===== src/rtl/shared_compare_scheduler.sv =====
// shared_compare_scheduler
//   Round-robin scheduler sharing one bit-serial, MSB-first magnitude comparator
//   among NREQ requesters. A granted operand pair is compared one bit per cycle
//   with early exit on the first differing bit; the tagged g/e/s result is
//   returned on a valid/ready response channel.
//
// Ports
//   clk        clock, rising edge
//   rst_n      asynchronous active-low reset
//   req_valid  per-requester operand pair valid
//   req_ready  per-requester grant/accept (one-hot or zero)
//   req_a      operand a, requester i at [i*WIDTH +: WIDTH]
//   req_b      operand b, same packing
//   rsp_valid  result valid
//   rsp_ready  consumer accepts result
//   rsp_id     requester index of the result
//   rsp_g      a > b
//   rsp_e      a == b
//   rsp_s      a < b
//   busy       state is not idle
module shared_compare_scheduler #(
   parameter int unsigned WIDTH = 8,
   parameter int unsigned NREQ  = 4,
   parameter int unsigned IDW   = 2
) (
   input  logic                  clk,
   input  logic                  rst_n,
   input  logic [NREQ-1:0]       req_valid,
   output logic [NREQ-1:0]       req_ready,
   input  logic [NREQ*WIDTH-1:0] req_a,
   input  logic [NREQ*WIDTH-1:0] req_b,
   output logic                  rsp_valid,
   input  logic                  rsp_ready,
   output logic [IDW-1:0]        rsp_id,
   output logic                  rsp_g,
   output logic                  rsp_e,
   output logic                  rsp_s,
   output logic                  busy
);

   localparam int unsigned IW = $clog2(WIDTH);

   typedef enum logic [1:0] {StIdle, StShift, StResp} state_e;

   state_e           state_q, state_d;
   logic [IDW-1:0]   ptr_q;
   logic [IDW-1:0]   win;
   logic [IDW-1:0]   cand;
   logic             any_valid;
   logic [WIDTH-1:0] a_sel, b_sel;
   logic [WIDTH-1:0] a_q, b_q;
   logic [IDW-1:0]   id_q;
   logic [IW-1:0]    idx_q;
   logic             g_q, e_q, s_q;
   logic             g_n, e_n, s_n;
   logic             ab, bb;
   logic             done;
   logic             accept;
   logic             rsp_valid_q, rsp_g_q, rsp_e_q, rsp_s_q;
   logic [IDW-1:0]   rsp_id_q;

   // Search starts just above the last winner so a continuously valid
   // requester waits at most NREQ-1 other grants.
   always_comb begin
      win       = '0;
      cand      = '0;
      any_valid = 1'b0;
      for (int k = 1; k <= int'(NREQ); k++) begin
         cand = IDW'((int'(ptr_q) + k) % int'(NREQ));
         if (!any_valid && req_valid[cand]) begin
            any_valid = 1'b1;
            win       = cand;
         end
      end
   end

   always_comb begin
      a_sel = '0;
      b_sel = '0;
      for (int i = 0; i < int'(NREQ); i++) begin
         if (win == IDW'(i)) begin
            a_sel = req_a[i*WIDTH +: WIDTH];
            b_sel = req_b[i*WIDTH +: WIDTH];
         end
      end
   end

   // One step of the greater/equal/smaller cascade at the current bit.
   assign ab     = a_q[idx_q];
   assign bb     = b_q[idx_q];
   assign g_n    = g_q | (e_q & ab & ~bb);
   assign s_n    = s_q | (e_q & ~ab & bb);
   assign e_n    = e_q & ~(ab ^ bb);
   assign done   = ~e_n | (idx_q == '0);
   assign accept = (state_q == StIdle) & any_valid;

   // State register
   always_ff @(posedge clk or negedge rst_n) begin
      if (!rst_n) begin
         state_q <= StIdle;
      end else begin
         state_q <= state_d;
      end
   end

   // Next-state logic
   always_comb begin
      state_d = state_q;
      unique case (state_q)
         StIdle:  if (any_valid) state_d = StShift;
         StShift: if (done) state_d = StResp;
         StResp:  if (rsp_ready) state_d = StIdle;
         default: state_d = StIdle;
      endcase
   end

   // FSM outputs; the grant is held off while reset is asserted.
   always_comb begin
      req_ready = '0;
      busy      = (state_q != StIdle);
      if (rst_n && (state_q == StIdle) && any_valid) begin
         req_ready[win] = 1'b1;
      end
   end

   // Operand capture, serial compare and response registers
   always_ff @(posedge clk or negedge rst_n) begin
      if (!rst_n) begin
         ptr_q       <= IDW'(NREQ - 1);
         a_q         <= '0;
         b_q         <= '0;
         id_q        <= '0;
         idx_q       <= '0;
         g_q         <= 1'b0;
         e_q         <= 1'b0;
         s_q         <= 1'b0;
         rsp_valid_q <= 1'b0;
         rsp_g_q     <= 1'b0;
         rsp_e_q     <= 1'b0;
         rsp_s_q     <= 1'b0;
         rsp_id_q    <= '0;
      end else if (accept) begin
         a_q   <= a_sel;
         b_q   <= b_sel;
         id_q  <= win;
         ptr_q <= win;
         g_q   <= 1'b0;
         e_q   <= 1'b1;
         s_q   <= 1'b0;
         idx_q <= IW'(WIDTH - 1);
      end else if (state_q == StShift) begin
         g_q <= g_n;
         e_q <= e_n;
         s_q <= s_n;
         if (done) begin
            rsp_valid_q <= 1'b1;
            rsp_g_q     <= g_n;
            rsp_e_q     <= e_n;
            rsp_s_q     <= s_n;
            rsp_id_q    <= id_q;
         end else begin
            idx_q <= idx_q - IW'(1);
         end
      end else if ((state_q == StResp) && rsp_ready) begin
         rsp_valid_q <= 1'b0;
      end
   end

   assign rsp_valid = rsp_valid_q;
   assign rsp_g     = rsp_g_q;
   assign rsp_e     = rsp_e_q;
   assign rsp_s     = rsp_s_q;
   assign rsp_id    = rsp_id_q;

endmodule


===== config.mk =====
export PLATFORM = ihp-sg13g2
export DESIGN_NAME = shared_compare_scheduler
export DESIGN_NICKNAME = d
export VERILOG_FILES = /design/src/rtl/shared_compare_scheduler.sv
export SDC_FILE = /design/constraint.sdc
export NUM_CORES = 1
export LEC_CHECK = 0
export BUFFER_PORTS_ARGS = -buffer_cell sg13g2_buf_4
export CAP_MARGIN = 30
export CORE_MARGIN = 20
export CORE_UTILIZATION = 40
export DETAILED_ROUTE_END_ITERATION = 16
export PLACE_DENSITY = 0.74
export SETUP_SLACK_MARGIN = 0.1
export SLEW_MARGIN = 10
export SYNTH_ARGS = -nofsm -noshare
export SYNTH_HDL_FRONTEND = slang
export SYNTH_SLANG_ARGS = --single-unit
export TNS_END_PERCENT = 100

===== constraint.sdc =====
create_clock -name clk -period 4 [get_ports clk]
set_input_delay 0.8 -clock clk [delete_from_list [all_inputs] [get_ports clk]]
set_output_delay 0.8 -clock clk [all_outputs]
set_load 0.05 [all_outputs]

===== ihp-sg13g2_excerpts/config.mk =====
# Some lines of ihp-sg13g2/config.mk
# A value set with ?= is a default, which the design's own settings replace.
export DONT_USE_CELLS += \
sg13g2_lgcp_1 \
sg13g2_sighold \
sg13g2_slgcp_1 \
sg13g2_dfrbp_2
export IO_PLACER_V ?= Metal2
export IO_PLACER_H ?= Metal3
export MIN_ROUTING_LAYER    ?= Metal2
export MAX_ROUTING_LAYER    ?= Metal5

===== ihp-sg13g2_excerpts/tech.lef =====
# Some lines of ihp-sg13g2/lef/sg13g2_tech.lef
LAYER Metal1
  TYPE ROUTING ;
  DIRECTION HORIZONTAL ;
  PITCH 0.42 ;
  WIDTH 0.16 ;
END Metal1
LAYER Metal2
  TYPE ROUTING ;
  DIRECTION VERTICAL ;
  PITCH 0.48 ;
  WIDTH 0.20 ;
END Metal2
LAYER Metal3
  TYPE ROUTING ;
  DIRECTION HORIZONTAL ;
  PITCH 0.42 ;
  WIDTH 0.20 ;
END Metal3
LAYER Metal4
  TYPE ROUTING ;
  DIRECTION VERTICAL ;
  PITCH 0.48 ;
  WIDTH 0.20 ;
END Metal4
LAYER Metal5
  TYPE ROUTING ;
  DIRECTION HORIZONTAL ;
  PITCH 0.42 ;
  WIDTH 0.20 ;
END Metal5
# Some lines of ihp-sg13g2/lef/sg13g2_stdcell.lef
SITE CoreSite
  CLASS CORE ;
  SIZE 0.48 BY 3.78 ;
END CoreSite

===== ihp-sg13g2_excerpts/setRC.tcl =====
# Some lines of ihp-sg13g2/setRC.tcl
# Resistance in kohm and capacitance in pF, per um of wire. Final timing uses extracted values instead.
set_layer_rc -layer Metal2 -resistance 2.53519E-03 -capacitance 1.69121E-04
set_layer_rc -layer Metal3 -resistance 1.54329E-03 -capacitance 1.82832E-04
set_layer_rc -layer Metal4 -resistance 6.31424E-04 -capacitance 1.66454E-04
set_layer_rc -layer Metal5 -resistance 6.84051E-04 -capacitance 8.57431E-05
set_wire_rc -signal -resistance 2.07259E-03 -capacitance 1.73072E-04
set_wire_rc -clock -resistance 2.48603E-03 -capacitance 1.44812E-04

===== ihp-sg13g2_excerpts/cells.lib =====
/* An excerpt, not the whole library; the values are those that the flow read. It holds, for a
   selection of cell families, the type with the most total area after synthesis (run 1). It also
   covers part of the worst setup path after synthesis (run 1). Delay tables are given for some arcs
   of that path, cut to the rows and columns near its slews and loads. Where several tables fit an
   arc's edges, the slowest sets its delay; tables that set no delay on this path are left out.
   Further tables are examples, with their first few index points only. Other cells, attributes and
   tables are omitted. */
/* ihp-sg13g2/lib/sg13g2_stdcell_typ_1p20V_25C.lib */
library (sg13g2_stdcell_typ_1p20V_25C) {
  delay_model : table_lookup;
  capacitive_load_unit (1,pf);
  leakage_power_unit : "1pW";
  time_unit : "1ns";
  voltage_unit : "1V";
  input_threshold_pct_fall : 50;
  input_threshold_pct_rise : 50;
  nom_temperature : 25;
  nom_voltage : 1.2;
  output_threshold_pct_fall : 50;
  output_threshold_pct_rise : 50;
  slew_lower_threshold_pct_fall : 20;
  slew_lower_threshold_pct_rise : 20;
  slew_upper_threshold_pct_fall : 80;
  slew_upper_threshold_pct_rise : 80;
  operating_conditions (sg13g2_stdcell_typ_1p20V_25C) {
    process : 1;
    temperature : 25;
    voltage : 1.2;
  }
  lu_table_template (TIMING_DELAY_7x7ds1) {
    variable_1 : input_net_transition;
    variable_2 : total_output_net_capacitance;
  }
  power_lut_template (passive_POWER_7x1ds1) {
    variable_1 : input_transition_time;
  }
  cell (sg13g2_a21oi_1) {
    area : 9.072;
    cell_leakage_power : 114.477;
    pin (Y) {
      direction : "output";
      function : "!((A1*A2)+B1)";
    }
    pin (A1) {
      direction : "input";
      capacitance : 0.00301392;
    }
    pin (A2) {
      direction : "input";
      capacitance : 0.00304949;
    }
    pin (B1) {
      direction : "input";
      capacitance : 0.00287829;
    }
  }
  cell (sg13g2_a221oi_1) {
    area : 14.5152;
    pin (Y) {
      direction : "output";
      function : "!((A1*A2)+(B1*B2)+C1)";
      timing () {
        related_pin : "A2";
        timing_sense : negative_unate;
        timing_type : combinational;
        when : "(A1 * B1 * !B2 * !C1)";
        cell_rise (TIMING_DELAY_7x7ds1) {
          index_1 ("0.0186, 0.0966, 0.174");
          index_2 ("0.001, 0.0234");
          values ( \
            "0.118621, 0.318279", \
            "0.148888, 0.349803", \
            "0.16945, 0.373222" \
          );
        }
      }
    }
    pin (A1) {
      direction : "input";
      capacitance : 0.00296655;
    }
    pin (A2) {
      direction : "input";
      capacitance : 0.00300247;
    }
    pin (B1) {
      direction : "input";
      capacitance : 0.00292453;
    }
    pin (B2) {
      direction : "input";
      capacitance : 0.00302059;
    }
    pin (C1) {
      direction : "input";
      capacitance : 0.0028559;
    }
  }
  cell (sg13g2_and2_1) {
    area : 9.072;
    pin (X) {
      direction : "output";
      function : "(A*B)";
      timing () {
        related_pin : "B";
        timing_sense : positive_unate;
        timing_type : combinational;
        cell_fall (TIMING_DELAY_7x7ds1) {
          index_1 ("0.0186, 0.0966, 0.174");
          index_2 ("0.001, 0.0234");
          values ( \
            "0.0614448, 0.117965", \
            "0.0973659, 0.155017", \
            "0.120862, 0.179861" \
          );
        }
      }
    }
    pin (A) {
      direction : "input";
      capacitance : 0.00254256;
    }
    pin (B) {
      direction : "input";
      capacitance : 0.00253612;
    }
  }
  cell (sg13g2_buf_1) {
    area : 7.2576;
    pin (X) {
      direction : "output";
      function : "A";
      timing () {
        related_pin : "A";
        timing_sense : positive_unate;
        timing_type : combinational;
        cell_rise (TIMING_DELAY_7x7ds1) {
          index_1 ("0.0186, 0.0966, 0.174, 0.3294");
          index_2 ("0.001, 0.0234, 0.039, 0.0648");
          values ( \
            "0.0497009, 0.115315, 0.158891, 0.230819", \
            "0.0829743, 0.149228, 0.192875, 0.26469", \
            "0.103788, 0.170779, 0.214343, 0.286279", \
            "0.132908, 0.202704, 0.246186, 0.317797" \
          );
        }
      }
    }
    pin (A) {
      direction : "input";
      capacitance : 0.00226339;
    }
  }
  cell (sg13g2_dfrbpq_1) {
    area : 48.9888;
    cell_leakage_power : 510.516;
    pin (Q) {
      direction : "output";
      function : "IQ";
    }
    pin (CLK) {
      direction : "input";
      capacitance : 0.00276968;
      internal_power () {
        rise_power (passive_POWER_7x1ds1) {
          index_1 ("0.0186, 0.0966, 0.174");
          values ( \
            "0.0110468, 0.0106605, 0.0106869" \
          );
        }
      }
    }
    pin (D) {
      direction : "input";
      capacitance : 0.00141962;
    }
    pin (RESET_B) {
      direction : "input";
      capacitance : 0.00508666;
    }
    ff (IQ,IQN) {
      clear : "RESET_B'";
      clocked_on : "CLK";
      next_state : "D";
    }
  }
  cell (sg13g2_inv_1) {
    area : 5.4432;
    pin (Y) {
      direction : "output";
      function : "!(A)";
      timing () {
        related_pin : "A";
        timing_sense : negative_unate;
        timing_type : combinational;
        cell_fall (TIMING_DELAY_7x7ds1) {
          index_1 ("0.0966, 0.174, 0.3294");
          index_2 ("0.001, 0.0234, 0.039");
          values ( \
            "0.0396842, 0.11785, 0.155482", \
            "0.0504068, 0.151895, 0.196172", \
            "0.0639681, 0.20284, 0.259958" \
          );
        }
      }
    }
    pin (A) {
      direction : "input";
      capacitance : 0.00286745;
    }
  }
  cell (sg13g2_mux4_1) {
    area : 38.1024;
    cell_leakage_power : 464.975;
    pin (X) {
      direction : "output";
      function : "(A0*(!S0*!S1))+(A1*(S0*!S1))+(A2*(!S0*S1))+(A3*(S0*S1))";
    }
    pin (A0) {
      direction : "input";
      capacitance : 0.0027824;
    }
    pin (A1) {
      direction : "input";
      capacitance : 0.00275974;
    }
    pin (A2) {
      direction : "input";
      capacitance : 0.00278105;
    }
    pin (A3) {
      direction : "input";
      capacitance : 0.00284281;
    }
    pin (S0) {
      direction : "input";
      capacitance : 0.00824878;
    }
    pin (S1) {
      direction : "input";
      capacitance : 0.00501805;
    }
  }
  cell (sg13g2_nand2b_1) {
    area : 9.072;
    pin (Y) {
      direction : "output";
      function : "!(!A_N*B)";
      timing () {
        related_pin : "A_N";
        timing_sense : positive_unate;
        timing_type : combinational;
        cell_fall (TIMING_DELAY_7x7ds1) {
          index_1 ("0.0186, 0.0966, 0.174");
          index_2 ("0.001, 0.0234");
          values ( \
            "0.0626503, 0.158686", \
            "0.0948581, 0.191487", \
            "0.11484, 0.211766" \
          );
        }
      }
    }
    pin (A_N) {
      direction : "input";
      capacitance : 0.00224218;
    }
    pin (B) {
      direction : "input";
      capacitance : 0.00302537;
    }
  }
  cell (sg13g2_nor2_1) {
    area : 7.2576;
    pin (Y) {
      direction : "output";
      function : "!(A+B)";
      timing () {
        related_pin : "A";
        timing_sense : negative_unate;
        timing_type : combinational;
        cell_rise (TIMING_DELAY_7x7ds1) {
          index_1 ("0.0186, 0.0966");
          index_2 ("0.0234, 0.039, 0.0648");
          values ( \
            "0.172917, 0.262696, 0.410879", \
            "0.20404, 0.294121, 0.442904" \
          );
        }
      }
    }
    pin (A) {
      direction : "input";
      capacitance : 0.00304068;
    }
    pin (B) {
      direction : "input";
      capacitance : 0.00291906;
    }
  }
}

# Word-level counts from Yosys, hierarchy flattened
# Index checks and enable logic that the tools add are counted.
[totals]
reg_bits = 34
inputBits = 71
word_cells = 117
[classes]
n_addsub = 5
magnitude_cmp = 7
eq_ne = 9
muxes = 47
bitwise_logic = 15
n_reduce_logical = 20
[op_table]
columns = ["operator", "count"]
rows = [
  ["two-way mux 8 bit", 8],
  ["two-way mux 1 bit", 20],
  ["< comparator 2 x 3 -> 1 bit (second input constant)", 5],
  ["two-way mux 2 bit", 7],
  ["two-way mux 3 bit", 3],
  ["AND reduction 3 bit", 3],
  ["binary-select mux 1 bit (select 2 bit)", 4],
  ["logical AND 1 bit", 7],
  ["AND 1 bit", 6],
  ["binary-select mux 1 bit (select 3 bit)", 2],
  ["== test 2 bit (second input constant)", 3],
  ["inequality test 2 bit (second input constant)", 3],
  ["case mux 2 bit (3 select lines)", 1],
  ["nonzero test 2 bit", 3],
  ["NOT 1 bit", 5],
  ["adder 2 x 1 -> 2 bit (second input constant)", 2],
  ["adder 2 bit (second input constant)", 2],
  ["== test 2 x 1 -> 1 bit (second input constant)", 2],
  ["zero test 2 bit", 2],
  ["< comparator 3 x 4 -> 1 bit (second input constant)", 1],
  ["two-way mux 4 bit", 1],
  ["zero test 1 bit", 3],
  ["zero test 3 bit", 1],
  ["bitwise OR 1 bit", 3],
  ["other kinds (6)", 6],
]

# Depth between registers and ports, before layout
# Gate-level depths: netlist (run 1).
[logic_depth]
depth_word = 18
ltp_mapped = 7

# Worst setup path before layout (run 1)
# No wires, ideal clock.
[synth_path]
path_type = "input -> output"
start = "input port req_valid[1]"
end = "output port req_ready[0]"
arrival_ns = 1.796
required_time_ns = 3.200
slack_ns = 1.404
cell_stages = 7
cell_sequence = "and2_1 nand2b_1 a221oi_1 buf_1 buf_1 inv_1 nor2_1"
[synth_via]
elab_chain_len = 17
elab_cells_between_ends = 29
classes_between = "order compare: 2; mux: 19; reduce/logical: 8"
[synth_rtl]
columns = ["item", "line_no", "text"]
rows = [
  ["start: declaration", "28", "input logic [NREQ-1:0] req_valid,"],
  ["binary-select mux 1 bit (select 2 bit)", "70", "if (!any_valid && req_valid[cand]) begin"],
  ["two-way mux 1 bit (not written as such)", "70", ""],
  ["two-way mux 1 bit", "70", ""],
  ["zero test 1 bit", "70", ""],
  ["logical AND 1 bit", "70", ""],
  ["two-way mux 1 bit", "70", ""],
  ["zero test 1 bit", "70", ""],
  ["logical AND 1 bit", "70", ""],
  ["two-way mux 1 bit", "70", ""],
  ["zero test 1 bit", "70", ""],
  ["logical AND 1 bit", "70", ""],
  ["two-way mux 2 bit", "70", ""],
  ["< comparator 2 x 3 -> 1 bit (not written as such) / >= comparator 2 x 1 -> 1 bit (equally long branches)", "122", "req_ready[win] = 1'b1;"],
  ["logical AND 1 bit (not written as such)", "122", ""],
  ["two-way mux 1 bit (not written as such)", "122", ""],
  ["demux 1 bit (select 2 bit)", "122", ""],
  ["two-way mux 4 bit *", "121", "if (rst_n && (state_q == StIdle) && any_valid) begin"],
  ["end: declaration", "29", "output logic [NREQ-1:0] req_ready,"],
]
# Mark *: on every way between the ends. The rest lies on a longest branch, timed or not. The select of a mux whose other input is x is not followed.

# Final worst setup path (run 1)
[layout_path]
start = "input port req_valid[0]"
end = "output port req_ready[3]"
# Same word-level chain as after synthesis.

# The excerpt's cells in the synthesized netlist (run 1)
[synth_cell_usage]
columns = ["lib_cell", "count", "total_area_um2"]
rows = [
  ["dfrbpq_1", 34, 1665.6],
  ["mux4_1", 20, 762.0],
  ["a21oi_1", 11, 99.8],
  ["nor2_1", 9, 65.3],
  ["buf_1", 8, 58.1],
  ["nand2b_1", 5, 45.4],
  ["inv_1", 7, 38.1],
  ["a221oi_1", 2, 29.0],
  ["and2_1", 1, 9.1],
  ["other types (18)", 61, 854.6],
  ["all cells", 158, 3627.0],
]

# Worst setup path after synthesis (run 1), arc by arc
# No wires, ideal clock.
[synth_launch]
path_type = "input -> output"
port_arrival_ns = 0.8000
[synth_arcs]
columns = ["lib_cell", "arc", "edge_in_out", "in_slew_ns", "fanout", "output_load_pF", "cell_delay_ns"]
rows = [
  ["and2_1", "B->X", "fall->fall", 0.0000, 2, 0.0052, 0.0633],
  ["nand2b_1", "A_N->Y", "fall->fall", 0.0273, 1, 0.0030, 0.0746],
  ["a221oi_1", "A2->Y", "fall->rise", 0.0333, 1, 0.0023, 0.1359],
  ["buf_1", "A->X", "rise->rise", 0.0988, 3, 0.0160, 0.1279],
  ["buf_1", "A->X", "rise->rise", 0.0756, 10, 0.0397, 0.1858],
  ["inv_1", "A->Y", "rise->fall", 0.1697, 2, 0.0055, 0.0701],
  ["nor2_1", "A->Y", "fall->rise", 0.0500, 1, 0.0500, 0.3386],
]
[synth_path_end]
arrival_ns = 1.7962
required_time_ns = 3.2000
slack_ns = 1.4038

==> impl_metrics.ini, run 1 <==
[synth]
postSynthCellCount = 158
synth_fp_nets = 229
synth_xor_area_share_pct = 0.800
main_combinational_cell_family_by_area_after_synthesis = multiplexers
count_of_warnings_emitted_by_yosys = 1
ys_seq_area_share_pct = 45.9
yosys.area_share.simple_pct = 9.55
synthesis.area_per_instance_um2 = 23.0
muxShareOfSynthArea_pct = 33.1
yosys_register_bits = 34
mappedNetlistArea_mm2 = 0.00363
netlist-cell-type-count = 27
synth_compound_gate_area_share_pct = 5.40

[cts]
numCtsBuffers = 9
cts_htree_levels = 3
clock_latency_ns = 0.22
cts_root_buf = buf_4
cts.reportedPaths.clkPinSlew_ns = 0.04
post-cts-setup-buffers = 0
post_cts_hold_buffers = 0
ctsLongestPathBuffers = 2
cts_repair_resize_count = 0
tritoncts_num_sinks = 34
cts_tree = built

[outcome]
result_of_the_run = complete, no violations

[floorplan]
io_pins = 82
dieArea_mm2 = 0.0183
die_w_um = 135
core_mm2 = 0.00862
tapcell.inserted = 0
row_count = 24
die-height_um = 135
starting_density_of_the_core_pct = 42.1

[placement]
detailed_place_hpwl_um = 6370
portBuffers = 81
gp_congestion = 0.609
preCtsSetupSlack_ns = 1.32

[layout]
layout.cells.most_common_list = buf_4 (90), dfrbpq_1 (34), mux2_1 (22), mux4_1 (20), buf_1 (14)
insertedDiodeCount = 0
drive_gt1_share_pct = 36.1
layout.cells.most_common = buf_4
finish.net_count = 322
areaGrowthSynthToFinish_pct = 35.6

[detailed_routing]
antenna_violating_nets_post_route = 0
drt_pass_1_iters = 4
drt-initial-drc-count = 73
metal3_length_um = 3770
drt-wirelength-per-cell_um = 29.5
wl_metal4_um = 47
post_drt_via_cell_ratio = 5.75
detailroute.via_count = 1465
drt_wl_total_um = 7530
drc = 0
metal2_wire_length_um = 3710

[run]
cap_violations = 0

[timing]
slew_violations = 0
period_share_pct = 67.0
grt_setup_unrepaired = false
worst_clock_skew_ns = 0.00392
period_minus_slack_ns = 2.68
fin_tns_setup_ns = 0
achievable_clock_frequency_ghz = 0.373
setup_viol = 0
finalHoldViolations = 0
max_slew.worst_pin.slew_ns = 0.603
fin_worst_setup_slack_ns = 1.32
max_fanout_violation_count = 0
max_slew_margin_pct = 76.0
holdWs_ns = 0.297

[critical_path]
arrival_ns = 1.88
setup.worst_path.start_class = input pin
crit_path_max_fanout = 7
critical_path_class = input pin to output port
critical_path.reg2reg.endpoint = b_q[1]
worstReg2RegStart = ptr_q[1]
timing.critical_path.to_type = output port
worst-endpoint-required_ns = 3.20
setup.worst_path.start = req_valid[0]
r2r.worst_path.cells = 6
worst-r2r-setup-slack_ns = 2.10

[global_routing]
overflow = 0
first_global_vias = 1682
groute.usage.overall_pct = 6.00
grt_first_pass_wirelength_um = 11500
grt_start_max_net_pins = 9
antenna_found_initial = 0

[worst_hold_path]
hold_path_end = rsp_e
timing.hold.worst.start = rsp_e
min-delay-path-class = flip-flop to flip-flop
timing.hold.worst_path_depth = 2

[pwr]
power.density_cell_area_mw_per_mm2 = 328
peakVddDrop_mv = 2.07
total_leakage_power_nw = 276
[worst max-delay path, cell delays in order]
cell and delay (ns):
buf_4 0.06, nor2_1 0.06, nor2_1 0.04, a221oi_1 0.50, and4_1 0.28, buf_4 0.14
[registers in the layout, summed over array words and instances (netlist names)]
register,flops
b_q,8
state_q,2
id_q,2
s_q,1
idx_q,3
e_q,1
rsp_valid,1
rsp_s,1
g_q,1
rsp_e,1
rsp_g,1
ptr_q,2
a_q,8
rsp_id,2
[cell usage after synthesis]
cell | count | area (µm²)
a221oi_1 | 2 | 29.0
nor4_1 | 2 | 21.8
mux2_2 | 2 | 39.9
and2_1 | 1 | 9.07
buf_1 | 8 | 58.1
o21ai_1 | 6 | 54.4
nand3b_1 | 3 | 38.1
inv_1 | 7 | 38.1
buf_4 | 2 | 29.0
buf_2 | 2 | 18.1
or4_1 | 1 | 14.5
nor2_1 | 9 | 65.3
nor3_1 | 2 | 18.1
buf_16 | 1 | 45.4
nand2b_1 | 5 | 45.4
mux2_1 | 22 | 399
a21oi_1 | 11 | 99.8
xor2_1 | 1 | 14.5
and4_1 | 2 | 29.0
a21o_1 | 1 | 12.7
mux4_1 | 20 | 762
nor2b_1 | 2 | 18.1
or2_1 | 3 | 27.2
dfrbpq_1 | 34 | 1670
nand3_1 | 1 | 9.07
nand2_1 | 7 | 50.8
xnor2_1 | 1 | 14.5
[how the worst max path moves through the flow]
stage                         endpoint  slack (ns)  depth (start not counted)
final                     req_ready[3]        1.32                          6
after global placement    req_ready[3]        1.32                          6
after detailed placement  req_ready[3]        1.32                          6
after CTS                 req_ready[3]        1.31                          6
after floorplan           req_ready[0]        1.40                          7
after global routing      req_ready[3]        1.25                          6
[report_power, final]
group | switching (mW) | internal [mW]
logic | 0.296 | 0.417
clock network | 0.0777 | 0.0867
registers | 0.0599 | 0.677
total | 0.434 | 1.18
[stage by stage]
stage | instance area (µm²) | cells | total power [mW] | utilization (%)
after floorplan | 3630 | 158 | 1.30 | -
after global placement | 4750 | 240 | 1.46 | 55.1
after detailed placement | 4750 | 240 | 1.46 | 55.1
after CTS | 4920 | 255 | 1.63 | 57.0
after global routing | 4920 | 255 | 1.70 | 57.0
final | 4920 | 255 | 1.61 | 57.0
[kinds of logic (layout without fill, tap and decap cells)]
family / after synthesis / after routing
compound gates: 20 / 20
xor+xnor: 2 / 2
buf+inv: 20 / 117
flops: 34 / 34
mux: 44 / 44
simple gates: 38 / 38
[layer usage]
layer	share of wire, %	GRT usage (%)	vias to the layer above
Metal5	0	0	-
Metal4	0.62	0	0
Metal3	50	10.5	6
Metal2	49	13.9	632
Metal1	-	-	827
[area by class of cell]
class,instances,area (µm²)
Clock inverter,6,32.7
Inverter,7,38.1
Multi-Input combinational cell,104,1770
Fill cell,432,3710
Timing Repair Buffer,95,1280
Sequential cell,34,1670
Clock buffer,9,131
Power figures use the tool's default switching activity.
==> run 2, diff against run 1 <==
--- a/config.mk
+++ b/config.mk
@@ -5,12 +5,13 @@
 export SDC_FILE = /design/constraint.sdc
 export NUM_CORES = 1
 export LEC_CHECK = 0
+export ABC_AREA = 1
 export BUFFER_PORTS_ARGS = -buffer_cell sg13g2_buf_4
 export CAP_MARGIN = 30
 export CORE_MARGIN = 20
 export CORE_UTILIZATION = 40
 export DETAILED_ROUTE_END_ITERATION = 16
-export PLACE_DENSITY = 0.74
+export PLACE_DENSITY = 0.72
 export SETUP_SLACK_MARGIN = 0.1
 export SLEW_MARGIN = 10
 export SYNTH_ARGS = -nofsm -noshare
==> constraint.sdc (replaced) <==
create_clock -name clk -period 2.6 [get_ports clk]
set_input_delay 0.52 -clock clk [delete_from_list [all_inputs] [get_ports clk]]
set_output_delay 0.52 -clock clk [all_outputs]
set_load 0.05 [all_outputs]
==> run 2 against run 1 <==
  * Worst hold slack lost 0.0060 ns
  * Routed wire length increased by 38%
  * Sequential share of layout area shrank 5.1 points
  * Clock-buffer cell count unchanged
  * Critical path depth increased by 3
  * Register-to-register slack lost 1.5 ns
  * Synthesized cell count is 130% higher
  * First-iteration DRC count is 32% higher
  * Cell count up 84%
  * Cell area increased by 18%
  * Synthesized area up 25%
  * Core utilization is 3.5 points lower
  * Critical path type is now flip-flop to output port
  * Critical endpoint is now req_ready[0]
  * Largest cell class unchanged
  * Highest routed layer unchanged
==> impl_metrics.ini, run 2 <==
[cts]
cts_repair_resize_count = 0
cts.reportedPaths.clkPinSlew_ns = 0.04
numCtsBuffers = 9
cts_htree_levels = 3
post_cts_hold_buffers = 0
cts_root_buf = buf_4
clock_latency_ns = 0.22
tritoncts_num_sinks = 34
cts_tree = built
ctsLongestPathBuffers = 2
post-cts-setup-buffers = 0

[global_routing]
grt_start_max_net_pins = 9
groute.usage.overall_pct = 6.66
first_global_vias = 2669
antenna_found_initial = 0
overflow = 0
grt_first_pass_wirelength_um = 16100

[timing]
worst_clock_skew_ns = 0.00275
achievable_clock_frequency_ghz = 0.448
fin_tns_setup_ns = 0
fin_worst_setup_slack_ns = 0.370
grt_setup_unrepaired = false
finalHoldViolations = 0
max_slew_margin_pct = 90.7
max_slew.worst_pin.slew_ns = 0.233
max_fanout_violation_count = 0
slew_violations = 0
setup_viol = 0
period_minus_slack_ns = 2.23
period_share_pct = 85.8

[detailed_routing]
detailroute.via_count = 2537
drt-initial-drc-count = 96
post_drt_via_cell_ratio = 5.42
drt-wirelength-per-cell_um = 22.2
antenna_violating_nets_post_route = 0
drc = 0
drt_wl_total_um = 10400
drt_pass_1_iters = 4

[floorplan]
die_w_um = 146
die-height_um = 146
row_count = 27
dieArea_mm2 = 0.0214
tapcell.inserted = 0
starting_density_of_the_core_pct = 41.8
core_mm2 = 0.0108
io_pins = 82

[synth]
postSynthCellCount = 360
yosys_register_bits = 34
synthFlopType = dfrbpq_1
ys_top_cells_by_area = dfrbpq_1 (37%), nand2_1 (13%), nand3_1 (12%), nor2_1 (6.9%), buf_8 (4.7%)
netlist-cell-type-count = 27
fraction_of_synthesized_cell_area_taken_by_the_top_area_cell_type_pct = 36.8
count_of_warnings_emitted_by_yosys = 1
synthesis.area_per_instance_um2 = 12.6
synthMostInstantiatedCell = nand2_1
synth_top_area_cell = dfrbpq_1
ys_seq_area_share_pct = 36.8
synth_fp_nets = 431
yosys-top-cells-count = nand2_1 (84), nand3_1 (61), nor2_1 (43)
mappedNetlistArea_mm2 = 0.00453

[critical_path]
r2r.worst_path.cells = 17
crit_path_max_fanout = 8
worst-endpoint-required_ns = 2.08
setup.worst_path.start_class = flip-flop
setup.worst_path.start = ptr_q[0]
critical_path_class = flip-flop to output port
worstReg2RegStart = ptr_q[0]
worstSetupEndpoint = req_ready[0]
arrival_ns = 1.71
critical_path.reg2reg.endpoint = b_q[3]
timing.critical_path.to_type = output port
worst-r2r-setup-slack_ns = 0.62

[worst_hold_path]
min-delay-path-class = flip-flop to flip-flop
timing.hold.worst.start = rsp_s

[layout]
layout.cells.most_common = buf_4
area.sequential_mm2 = 0.00167
multi_input_comb_area_mm2 = 0.00242
reg_top3 = a_q x8, b_q x8, idx_q x3
layout.cells.most_common_list = buf_4 (90), nand2_1 (84), nand3_1 (61), nor2_1 (43), dfrbpq_1 (34)
fill_cells = 670
insertedDiodeCount = 0
drive_gt1_share_pct = 24.6
areaGrowthSynthToFinish_pct = 28.0
finish.net_count = 535

[placement]
gp_congestion = 0.585
detailed_place_hpwl_um = 8790
portBuffers = 81
preCtsSetupSlack_ns = 0.493

[run]
cap_violations = 0

[outcome]
result_of_the_run = complete, no violations
[run 2: changes by cell type in the layout (fill, tap and decap cells not counted), moves of 5 or more]
cell	previous run	this run
mux2_1	22	0
nor2_2	0	5
a21oi_1	11	21
nand2_2	0	9
nand2_1	7	84
inv_1	13	32
nand3_1	1	61
nor2_1	9	43
mux4_1	20	0
nor2b_1	2	23
buf_1	14	27
[run 2: cells by family (layout without fill, tap and decap cells)]
kind of cell,Yosys count,after routing,share of synthesized area (%)
flip-flops,34,34,36.8
XOR/XNOR,2,2,0.641
AO/OA/AOI/OAI,35,35,7.33
AND/OR/NAND/NOR,245,245,45.6
buffers and inverters,44,152,9.66
[run 2: final cells by class]
| type | instances | share of cell area, % |
|---|---|---|
| inverter | 29 | 2.94 |
| clock buffer | 9 | 2.25 |
| timing repair buffer | 108 | 23.7 |
| multi-input combinational | 282 | 41.8 |
| clock inverter | 6 | 0.564 |
| sequential | 34 | 28.7 |
[run 2: worst min path at each step]
stage                           end  cells after the start
after CTS                     rsp_s                      2
after global placement        rsp_g                      2
final                         rsp_s                      2
after global routing          rsp_s                      2
after floorplan           rsp_id[0]                      2
after detailed placement      rsp_s                      2
[run 2: stage by stage]
step	std cells	util (%)	hold WS, ns	instance area [µm²]
floorplan	360	-	0.276	4530
global placement	453	52.0	0.279	5630
detailed placement	453	52.0	0.282	5630
CTS	468	53.5	0.294	5800
global route	468	53.5	0.307	5800
finish	468	53.5	0.291	5800
[run 2: critical path, stage by stage (launching register included)]
cell and delay (ns):
dfrbpq_1 0.26, buf_1 0.21, xnor2_1 0.17, nor2_1 0.07, o21ai_1 0.12, nand3_1 0.15, nor2_2 0.17, inv_1 0.08
nor3_1 0.11, buf_4 0.17
[run 2: per-layer routing]
metal | share of wire, % | vias to the layer above | global-route usage, % | wire length (µm)
Metal1 | - | 1402 | - | -
Metal2 | 52 | 1101 | 16.1 | 5450
Metal3 | 46 | 34 | 11.1 | 4820
Metal4 | 1.1 | 0 | 0 | 113
Metal5 | 0 | - | 0 | 0
Power of run 2 is left out: the tool's default activity adds up to more than one toggle a clock period on the data nets, which glitch-free logic cannot reach.
==> run 3, diff against run 2 <==
--- a/config.mk
+++ b/config.mk
@@ -10,8 +10,10 @@
 export CAP_MARGIN = 30
 export CORE_MARGIN = 20
 export CORE_UTILIZATION = 40
+export CTS_CLUSTER_SIZE = 4
 export DETAILED_ROUTE_END_ITERATION = 16
 export PLACE_DENSITY = 0.72
+export RECOVER_POWER = 50
 export SETUP_SLACK_MARGIN = 0.1
 export SLEW_MARGIN = 10
 export SYNTH_ARGS = -nofsm -noshare
==> run 3 against run 2 <==
  * Flip-flop and latch count is the same
  * Sequential share of layout area rose by 0.22 points
  * Routed wire length hardly changed
  * Cell count unchanged
  * Worst hold slack worse by 0.0047 ns
  * Setup slack better by 0.0043 ns
  * Maximum frequency increased by 0.19%
  * Register-to-register slack about the same
  * Clock skew is essentially flat
==> impl_metrics.ini, run 3 (synthesis gave the netlist of run 2 again) <==
[layout]
reg_top3 = a_q x8, b_q x8, idx_q x3
insertedDiodeCount = 0
finish.utilization_pct = 53.1
drive_gt1_share_pct = 23.3
layout.cells.most_common_list = nand2_1 (84), buf_4 (84), nand3_1 (61), nor2_1 (43), dfrbpq_1 (34)
finish.net_count = 535
areaGrowthSynthToFinish_pct = 27.1
fill_cells = 675
area.sequential_mm2 = 0.00167
multi_input_comb_area_mm2 = 0.00242

[floorplan]
io_pins = 82
die-height_um = 146
die_w_um = 146
tapcell.inserted = 0
starting_density_of_the_core_pct = 41.8
core_mm2 = 0.0108
dieArea_mm2 = 0.0214
row_count = 27

[cts]
numCtsBuffers = 9
post_cts_hold_buffers = 0
ctsLongestPathBuffers = 2
cts_htree_levels = 3
post-cts-setup-buffers = 0
tritoncts_num_sinks = 34
cts.reportedPaths.clkPinSlew_ns = 0.04
clock_latency_ns = 0.22
cts_tree = built
cts_repair_resize_count = 0
cts_root_buf = buf_4

[worst_hold_path]
timing.hold.worst.start = rsp_s
hold_path_end = rsp_s
timing.hold.worst_path_depth = 2
min-delay-path-class = flip-flop to flip-flop

[placement]
portBuffers = 81
gp_congestion = 0.585
detailed_place_hpwl_um = 8790

[timing]
fin_tns_setup_ns = 0
period_share_pct = 85.6
finalHoldViolations = 0
max_fanout_violation_count = 0
period_minus_slack_ns = 2.23
max_slew.worst_pin.slew_ns = 0.226
setup_viol = 0
max_slew_margin_pct = 91.0
grt_setup_unrepaired = false
achievable_clock_frequency_ghz = 0.449
slew_violations = 0
worst_clock_skew_ns = 0.00294

[critical_path]
critical_path.reg2reg.endpoint = b_q[3]
timing.critical_path.to_type = output port
worst-endpoint-required_ns = 2.08
crit_path_max_fanout = 8
critical_path_class = flip-flop to output port
worstReg2RegStart = ptr_q[0]
arrival_ns = 1.71
setup.worst_path.start = ptr_q[0]
setup.worst_path.start_class = flip-flop
worst-r2r-setup-slack_ns = 0.63
r2r.worst_path.cells = 17

[detailed_routing]
drt-wirelength-per-cell_um = 22.2
post_drt_via_cell_ratio = 5.42
drt_wl_total_um = 10400
detailroute.via_count = 2537
drt-initial-drc-count = 117
drc = 0
antenna_violating_nets_post_route = 0
drt_pass_1_iters = 4

[outcome]
result_of_the_run = complete, no violations

[global_routing]
grt_first_pass_wirelength_um = 16100
overflow = 0
first_global_vias = 2669
antenna_found_initial = 0
grt_start_max_net_pins = 9
groute.usage.overall_pct = 6.66

[run]
cap_violations = 0
==> run 3: changes by cell type in the layout (fill, tap and decap cells not counted) <==
| cell | previous run | this run |
|---|---|---|
| buf_4 | 90 | 84 |
| buf_1 | 27 | 33 |
==> run 3: area by class of cell <==
class | count | share of cell area (%)
sequential | 34 | 29.0
inverter | 29 | 2.97
clock buffer | 9 | 2.27
clock inverter | 6 | 0.568
timing repair buffer | 108 | 23.1
multi-input combinational | 282 | 42.1
==> run 3: worst max-delay path, cell delays in order (launching register included) <==
cell	delay (ns)
dfrbpq_1	0.26
inv_4	0.05
buf_1	0.12
nand2_1	0.06
nand2_2	0.08
nor2_2	0.10
nand4_1	0.14
nor2b_2	0.15
buf_1	0.15
nor4_1	0.19
buf_4	0.19
==> run 3: worst max path at each step <==
| stage | slack (ns) | end | cells after the start |
|---|---|---|---|
| 2_1_floorplan | 0.24 | req_ready[2] | 8 |
| 3_3_place_gp | 0.52 | req_ready[3] | 9 |
| 3_5_place_dp | 0.49 | req_ready[3] | 9 |
| 4_1_cts | 0.37 | req_ready[0] | 9 |
| 5_1_grt | 0.19 | req_ready[3] | 12 |
| 6_report | 0.37 | req_ready[3] | 10 |
==> run 3: through the flow <==
| step | area [µm²] | hold WS [ns] | cells | setup slack [ns] |
|---|---|---|---|---|
| global route | 5750 | 0.301 | 468 | 0.189 |
| global placement | 5630 | 0.279 | 453 | 0.520 |
| floorplan | 4530 | 0.276 | 360 | 0.242 |
| finish | 5750 | 0.286 | 468 | 0.375 |
| CTS | 5800 | 0.294 | 468 | 0.366 |
| detailed placement | 5630 | 0.282 | 453 | 0.493 |
==> run 3: layer usage <==
| metal | vias up | global-route usage (%) | part of all wire, % | wire length, µm |
|---|---|---|---|---|
| Metal5 | - | 0 | 0 | 0 |
| Metal2 | 1111 | 16.1 | 53 | 5490 |
| Metal1 | 1403 | - | - | - |
| Metal3 | 23 | 11.1 | 46 | 4810 |
| Metal4 | 0 | 0 | 0.83 | 86 |
Power of run 3 is left out for the same reason.
